[config.mk]
export PLATFORM = asap7
export DESIGN_NAME = norm_argmax_reader
export DESIGN_NICKNAME = d
export VERILOG_FILES = /design/src/rtl/norm_argmax_reader.sv
export SDC_FILE = /design/constraint.sdc
export NUM_CORES = 1
export LEC_CHECK = 0
export ABC_AREA = 1
export BUFFER_PORTS_ARGS = -buffer_cell BUFx2_ASAP7_75t_R
export CAP_MARGIN = 20
export CELL_PAD_IN_SITES_DETAIL_PLACEMENT = 0
export CELL_PAD_IN_SITES_GLOBAL_PLACEMENT = 2
export CORE_ASPECT_RATIO = 1.25
export CORE_UTILIZATION = 30
export CORNER = TC
export CTS_CLUSTER_SIZE = 30
export DETAILED_ROUTE_END_ITERATION = 16
export PLACE_DENSITY_LB_ADDON = 0.1
export REMOVE_ABC_BUFFERS = 1
export SETUP_SLACK_MARGIN = 2.0
export SYNTH_ARGS = -nofsm -noshare
export SYNTH_HDL_FRONTEND = slang
export SYNTH_SLANG_ARGS = --single-unit
[constraint.sdc]
# times in ps, capacitances in fF
create_clock -name clock -period 1250 [get_ports clock]
set_input_delay 62.5 -clock clock [delete_from_list [all_inputs] [get_ports clock]]
set_output_delay 62.5 -clock clock [all_outputs]
set_load 2 [all_outputs]
[src/rtl/norm_argmax_reader.sv]
// norm_argmax_reader: consumer end of the normalization stage. It accepts one
// vector of NUM_CLASSES unsigned scores per valid/ready handshake, scans it one
// class per cycle and presents the arg-max result on a valid/ready port.
//
// Ports:
//   clock      rising-edge clock
//   reset      asynchronous active-low reset
//   in_valid   in_vector holds a valid vector
//   in_ready   block can accept a vector (state == IDLE)
//   in_vector  class k at bits [DATA_W*k +: DATA_W]
//   out_valid  result fields are valid
//   out_ready  downstream accepts the result
//   out_class  index of the maximum score (lowest index on a tie)
//   out_score  the maximum score
//   out_tie    another class equals the maximum
//   out_zero   every score was zero
//   out_seq    wrapping result sequence number
module norm_argmax_reader #(
  parameter int unsigned NUM_CLASSES = 8,
  parameter int unsigned DATA_W      = 16,
  parameter int unsigned IDX_W       = $clog2(NUM_CLASSES),
  parameter int unsigned SEQ_W       = 8
) (
  input  logic                          clock,
  input  logic                          reset,
  input  logic                          in_valid,
  output logic                          in_ready,
  input  logic [DATA_W*NUM_CLASSES-1:0] in_vector,
  output logic                          out_valid,
  input  logic                          out_ready,
  output logic [IDX_W-1:0]              out_class,
  output logic [DATA_W-1:0]             out_score,
  output logic                          out_tie,
  output logic                          out_zero,
  output logic [SEQ_W-1:0]              out_seq
);

  typedef enum logic [1:0] {StIdle, StScan, StDone} state_e;

  localparam logic [IDX_W-1:0] LastIdx = IDX_W'(NUM_CLASSES - 1);

  state_e                          state_q;
  logic [DATA_W*NUM_CLASSES-1:0]   vec_q;
  logic [IDX_W-1:0]                scan_idx_q;
  logic [DATA_W-1:0]               best_val_q;
  logic [IDX_W-1:0]                best_idx_q;
  logic                            tie_q;
  logic                            any_nz_q;

  // One comparison step against the currently scanned class.
  logic [DATA_W-1:0] cur_score;
  logic [DATA_W-1:0] nxt_val;
  logic [IDX_W-1:0]  nxt_idx;
  logic              nxt_tie;
  logic              nxt_nz;

  always_comb begin
    cur_score = vec_q[int'(scan_idx_q)*DATA_W +: DATA_W];
    nxt_val   = best_val_q;
    nxt_idx   = best_idx_q;
    nxt_tie   = tie_q;
    nxt_nz    = any_nz_q | (cur_score != '0);
    if (cur_score > best_val_q) begin
      nxt_val = cur_score;
      nxt_idx = scan_idx_q;
      nxt_tie = 1'b0;
    end else if (cur_score == best_val_q) begin
      nxt_tie = 1'b1;  // keep the lower index
    end
  end

  assign in_ready = (state_q == StIdle);

  always_ff @(posedge clock or negedge reset) begin
    if (!reset) begin
      state_q    <= StIdle;
      vec_q      <= '0;
      scan_idx_q <= '0;
      best_val_q <= '0;
      best_idx_q <= '0;
      tie_q      <= 1'b0;
      any_nz_q   <= 1'b0;
      out_valid  <= 1'b0;
      out_class  <= '0;
      out_score  <= '0;
      out_tie    <= 1'b0;
      out_zero   <= 1'b0;
      out_seq    <= '0;
    end else begin
      unique case (state_q)
        StIdle: begin
          if (in_valid) begin
            vec_q      <= in_vector;
            best_val_q <= in_vector[DATA_W-1:0];
            best_idx_q <= '0;
            tie_q      <= 1'b0;
            any_nz_q   <= (in_vector[DATA_W-1:0] != '0);
            scan_idx_q <= IDX_W'(1);
            state_q    <= StScan;
          end
        end
        StScan: begin
          if (scan_idx_q == LastIdx) begin
            // Final comparison lands directly in the output registers.
            out_valid <= 1'b1;
            out_class <= nxt_idx;
            out_score <= nxt_val;
            out_tie   <= nxt_tie;
            out_zero  <= ~nxt_nz;
            state_q   <= StDone;
          end else begin
            best_val_q <= nxt_val;
            best_idx_q <= nxt_idx;
            tie_q      <= nxt_tie;
            any_nz_q   <= nxt_nz;
            scan_idx_q <= scan_idx_q + IDX_W'(1);
          end
        end
        StDone: begin
          if (out_ready) begin
            out_valid <= 1'b0;
            out_seq   <= out_seq + SEQ_W'(1);
            state_q   <= StIdle;
          end
        end
        default: state_q <= StIdle;
      endcase
    end
  end

endmodule

**After elaboration in Yosys (flattened, before gate mapping)**

Index checks and enable logic that the tools add are counted.

- Bits in registers: 184
- Input port bits: 132
- Output and inout bits: 31
- Logic and storage cells: 64

- Add/subtract/negate cells: 2
- Order comparisons: 1
- Equal/unequal tests: 8
- Shift-type cells: 1
- Muxes and demuxes: 26
- Bitwise logic cells: 2
- Reductions and logical operators: 11

Operators with widths:

| kind | number |
|---|---|
| 128-bit by 8-bit variable part select with 16-bit output | 1 |
| 16-bit two-way mux | 3 |
| 16-bit one-hot mux with 2 select lines | 1 |
| 16-bit nonzero test | 2 |
| 16-bit == test | 1 |
| 16-bit greater-than comparator | 1 |
| 3-bit two-way mux | 5 |
| 3-bit one-hot mux with 2 select lines | 2 |
| 3-bit AND reduction | 3 |
| 8-bit by 1-bit adder with 8-bit output (second input constant) | 1 |
| 1-bit two-way mux | 8 |
| 2-bit != test (second input constant) | 4 |
| 2-bit two-way mux | 3 |
| 1-bit one-hot mux with 2 select lines | 3 |
| 2-bit one-hot mux with 3 select lines | 1 |
| 2-bit AND reduction | 3 |
| 2-bit nonzero test | 2 |
| 3-bit by 1-bit adder with 3-bit output (second input constant) | 1 |
| 3-bit == test (second input constant) | 1 |
| 2-bit by 1-bit == test with 1-bit output (second input constant) | 1 |
| 2-bit == test (second input constant) | 1 |
| 2-bit logical NOT | 1 |
| 1-bit NOT | 1 |
| 1-bit OR | 1 |

**Depth between registers and ports, before layout**

- Depth after elaboration: 6
- Depth in mapped cells: 19
- Mapped depth without buffers: 16

**Least setup slack after synthesis**

No wires, ideal clock.

- Kind: register -> register
- From: register scan_idx_q[1]
- To: register out_class[2]
- Setup time: 25.4 ps
- Arrival: 395.1 ps
- Required time: 1,224.6 ps
- Setup slack: 829.5 ps
- Stages on the path, launching flop included: 19
- Buffers on the path: 5
- Period minus slack after synthesis: 420.5 ps
- Cells stage by stage: DFFASRHQNx1 -> BUFx6f -> BUFx3 -> BUFx4f -> NAND2x1 -> AOI21x1 -> OAI21x1 -> AOI21x1 -> INVx1 -> OAI21x1 -> INVx1 -> OAI21x1 -> AOI21x1 -> OAI21x1 -> BUFx6f -> BUFx6f -> NAND3x1 -> OAI21x1 -> AOI21x1

- Word-level cells in the longest chain between the ends: 3
- Elaborated cells between the ends (all ways): 5
- Classes of those cells: order compare: 1; eq/ne: 1; shift: 1; mux: 1; reduce/logical: 1

Ends and longest elaborated chain:

| element | RTL line | source |
|---|---|---|
| start, declared | 44 | `logic [IDX_W-1:0] scan_idx_q;` |
| start signal, assigned | 116 | `scan_idx_q <= scan_idx_q + IDX_W'(1);` |
| 128-bit by 8-bit variable part select with 16-bit output | 58 | `cur_score = vec_q[int'(scan_idx_q)*DATA_W +: DATA_W];` |
| 16-bit greater-than comparator | 63 | `if (cur_score > best_val_q) begin` |
| 3-bit two-way mux | 63 |  |
| end signal, assigned | 106 | `out_class <= nxt_idx;` |
| end, declared | 31 | `output logic [IDX_W-1:0] out_class,` |

Several ways; a longest one is shown, not always the timed one.
A chain may end at the register's enable or synchronous reset.

**Worst setup path in the final report**

- From: register scan_idx_q[0]
- To: register out_class[0]

Same word-level chain as after synthesis.

==> metrics.md <==
| Metric | Value |
|---|---|
| Result of the run | completed |
| Min Tclk post-route | 707 ps |
| Routed Antenna Nets | 0 |
| Starting Density | 30.2% |
| M4 Routed Length | around 220 um |
| Synth Register Bits | 184 |
| Worst R2R Start | scan_idx_q[0]$_DFFE_PN0P_ |
| Worst Hold Class | in2reg |
| Total track usage | 7.88% |
| Clk_skew | about 8 ps |
| Area after DPL | 192 um2 |
| Cell Chain, Critical Path | INVx3, NAND2x1, OAI22x1, OAI21x1, AND2x2, XOR2x1, NAND3x1, NOR2x1, NAND2x2, INVx3, NOR2x1, OAI21x1, AOI21x1 |
| Worst Setup Start Kind | flip-flop |
| Max FO, Critical Path | 36 |
| PortBufs | 162 |
| Max Used Layer | M5 |
| Fillers | between 2000 and 3000 |
| Routed WL | 4290 um |
| First-pass GRT wire length | 6570 um |
| Largest stage delay on the critical path | 125 ps |
| # IOs | 163 |
| Initial detailed-routing violation count | 173 |
| CP Capture Type | flip-flop |
| Top FF cell, synth | DFFASRHQNx1 |
| VDD IR max | 2.61 mV |
| Total power | 1.44 mW |
| Synthesis Warnings | 1 |
| CP Launch Point | scan_idx_q[0]$_DFFE_PN0P_ |
| Worst-Skew Late Latency | about 84 ps |
| Total clock sinks | 184 |
| Die ar. | 677 um2 |
| DP HPWL | 2940 um |
| Synth unique cells | 35 |
| Drt first pass iters | 4 |
| H-tree depth | 4 |
| Per-cell routed wire length | 2.27 um |
| R2R cell count | 13 |
| Slew headroom | 18.2% |
| FMAX | roughly 1.4 GHz |
| Global route total overflow | 0 |
| DR DRC count | 0 |
| N_diodes | 0 |
| # rows | just under 100 |
| Core area | between 500 and 600 um2 |
| Synth Cell Area | about 170 um2 |
| R2R setup slack | 543 ps |
| # hold bufs at CTS | between 100 and 150 |
| M3 WL | about 2200 um |
| Critical R2R Capture | out_class[0]$_DFFE_PN0P_ |
| Clock Tree Buf Depth | 2 |
| Avg Cell Area, Syn | ~0.14 um2 |
| Slew of the pin with the lowest slew margin | 262 ps |
| CP Capture Point | out_class[0]$_DFFE_PN0P_ |
| Post-Synthesis Cells | 1259 |
| Setup violations, final | 0 |
| CP Class | reg2reg |
| Worst Path Required | 1308 ps |
| Post-CTS sizing | 0 |
| Endpoints failing hold | 0 |
| CP delay by family, top | simple AND/OR/NAND/NOR gates |
| Slew Limit Fails | 0 |
| Seq/Total Area, Yosys | 40.4% |
| Area of the multi-input gates | 89.4 um2 |
| Worst path depth | 13 |
| Largest net degree at the start of global routing | 136 |
| Total number of vias | 12188 |
| Nets | ~1800 |
| Root buf cell | BUFx8 |
| RSZ-0062 raised after global routing | false |
| Layout cell share with drive strength beyond 1 | 22.5% |
| TritonCTS clock tree | built |
| Die H | 28.8 um |
| Leakage | 133 nW |
| Slowest cell on the critical path | DFFASRHQNx1 |
| Area growth, synth to finish | 20.8% |
| FF/Latch Area | 69.8 um2 |
| Max_cap viols | 0 |
| Vias in the first global route | approximately 12000 |
| Vias per cell | roughly 6.4 |
| Post-layout instance area | 209 um2 |
| Power per cell area | about 6900 nW/um2 |
| Global placement routability congestion | 0.528 |
| Wl on M2 | 1800 um |
| Final Core Density | 36.4% |
| Async SR Flop Fraction | 100% |
| WP data arrival | 765 ps |
| Clock Pin Slew Worst Setup and Hold Paths | 15 ps |
| CP Buf/Inv Count | 2 |
| Post-CTS Setup Repair Bufs | 0 |
| Die X | 23.5 um |
| Final Cycle Share | between 50% and 60% |
| Num CTS Buffers | 17 |
[logic make-up (layout without fill, tap and decap cells)]
kind of cell / Yosys count / in the layout / synth area share [%]
simple gates: 449 / 449 / 25.0
compound gates: 404 / 404 / 25.0
buf+inv: 202 / 452 / 7.86
flops: 184 / 184 / 40.4
xor+xnor: 19 / 19 / 1.77
other cells: 1 / 184 / 0.0253
[registers in the layout, indices dropped and copies added (netlist names), 2 cells and up]
signal and cells:
vec_q 128, best_val_q 16, out_score 16, out_seq 8, best_idx_q 3, out_class 3
scan_idx_q 3, state_q 2
[layout by cell type (no fill, tap or decap), types with 2 or more instances in the layout]
master | Yosys | routed
NAND2x2 | 5 | 5
NOR3x1 | 2 | 2
OR4x1 | 3 | 3
BUFx2 | 45 | 281
BUFx10 | 0 | 7
BUFx8 | 0 | 2
OA21x2 | 7 | 7
OR3x1 | 5 | 5
AOI21x1 | 104 | 104
DFFASRHQNx1 | 184 | 184
INVx5 | 0 | 2
NAND2x1 | 80 | 80
NAND3x1 | 39 | 39
OR2x2 | 5 | 5
BUFx6f | 13 | 2
NOR2x1 | 285 | 285
TIEHIx1 | 1 | 184
INVx4 | 1 | 3
OAI22x1 | 6 | 6
AND2x2 | 5 | 5
OAI21x1 | 136 | 136
AOI22x1 | 6 | 6
BUFx24 | 0 | 2
NOR2x2 | 9 | 9
AO21x1 | 144 | 144
XOR2x2 | 18 | 18
INVx1 | 120 | 120
INVx3 | 2 | 4
BUFx16f | 0 | 16
BUFx3 | 6 | 10
AND4x1 | 3 | 3
AND3x1 | 7 | 7
[how the worst min path moves through the flow]
| stage | slack, ps | depth (start not counted) | start | endpoint |
|---|---|---|---|---|
| 2_1_floorplan | 41 | 0 | reset | any_nz_q$_DFFE_PN0P_ |
| 6_report | 7 | 2 | in_vector[4] | vec_q[4]$_DFFE_PN0P_ |
| 5_1_grt | 0.5 | 2 | in_vector[4] | vec_q[4]$_DFFE_PN0P_ |
| 3_3_place_gp | 57 | 1 | out_zero$_DFFE_PN0P_ | out_zero$_DFFE_PN0P_ |
| 4_1_cts | 0.4 | 2 | reset | out_seq[6]$_DFFE_PN0P_ |
| 3_5_place_dp | 57 | 1 | tie_q$_DFFE_PN0P_ | tie_q$_DFFE_PN0P_ |
[cell usage after synthesis (9+ instances only)]
cell type	n	area share (%)
NOR2x2	9	0.76
INVx1	120	3.0
NAND2x1	80	4.0
OAI21x1	136	9.2
NOR2x1	285	14
AOI21x1	104	7.0
AO21x1	144	7.3
XOR2x2	18	1.7
BUFx6f	13	1.1
DFFASRHQNx1	184	40
BUFx2	45	1.9
NAND3x1	39	3.6
[metal layers]
layer | GRT usage (%) | vias to the layer above
M3 | 16.4 | 421
M4 | 2.15 | 107
M1 | - | 4724
M6 | 0 | 0
M5 | 2.01 | 0
M2 | 17.9 | 6936
M7 | 0 | -
[metrics by stage]
step | cells | hold slack, ps | worst slack [ps] | TNS (ps)
after global placement | 1737 | 57.3 | 543 | 0
after CTS | 1887 | 0.389 | 536 | 0
after detailed placement | 1738 | 57.1 | 540 | 0
final | 1890 | 7.08 | 543 | 0
after global routing | 1890 | 0.485 | 506 | 0
after floorplan | 1364 | 41.3 | -626 | -13769
[final cells by class]
type	instances	share of cell area, %
well taps	198	2.77
tie cells	184	3.86
flip-flops and latches	184	33.4
clock buffers	25	3.18
clock inverters	7	0.307
multi-input cells	872	42.8
repair buffers	296	11.0
inverters	124	2.65
[worst reg2reg max path, stage by stage (launching register included)]
cell and delay (ps):
DFFASRHQNx1 125, INVx3 108, NAND2x1 97, OAI22x1 29, OAI21x1 22, AND2x2 35
XOR2x1 14, NAND3x1 20, NOR2x1 18, NAND2x2 70, INVx3 72, NOR2x1 40
OAI21x1 20, AOI21x1 16
[report_power, final]
part           switching [mW]  internal (mW)  total [mW]
Combinational           0.544          0.333       0.877
Sequential             0.0791          0.296       0.376
Clock                  0.0764          0.114       0.191
No activity file was read; power rests on OpenSTA's default activity.
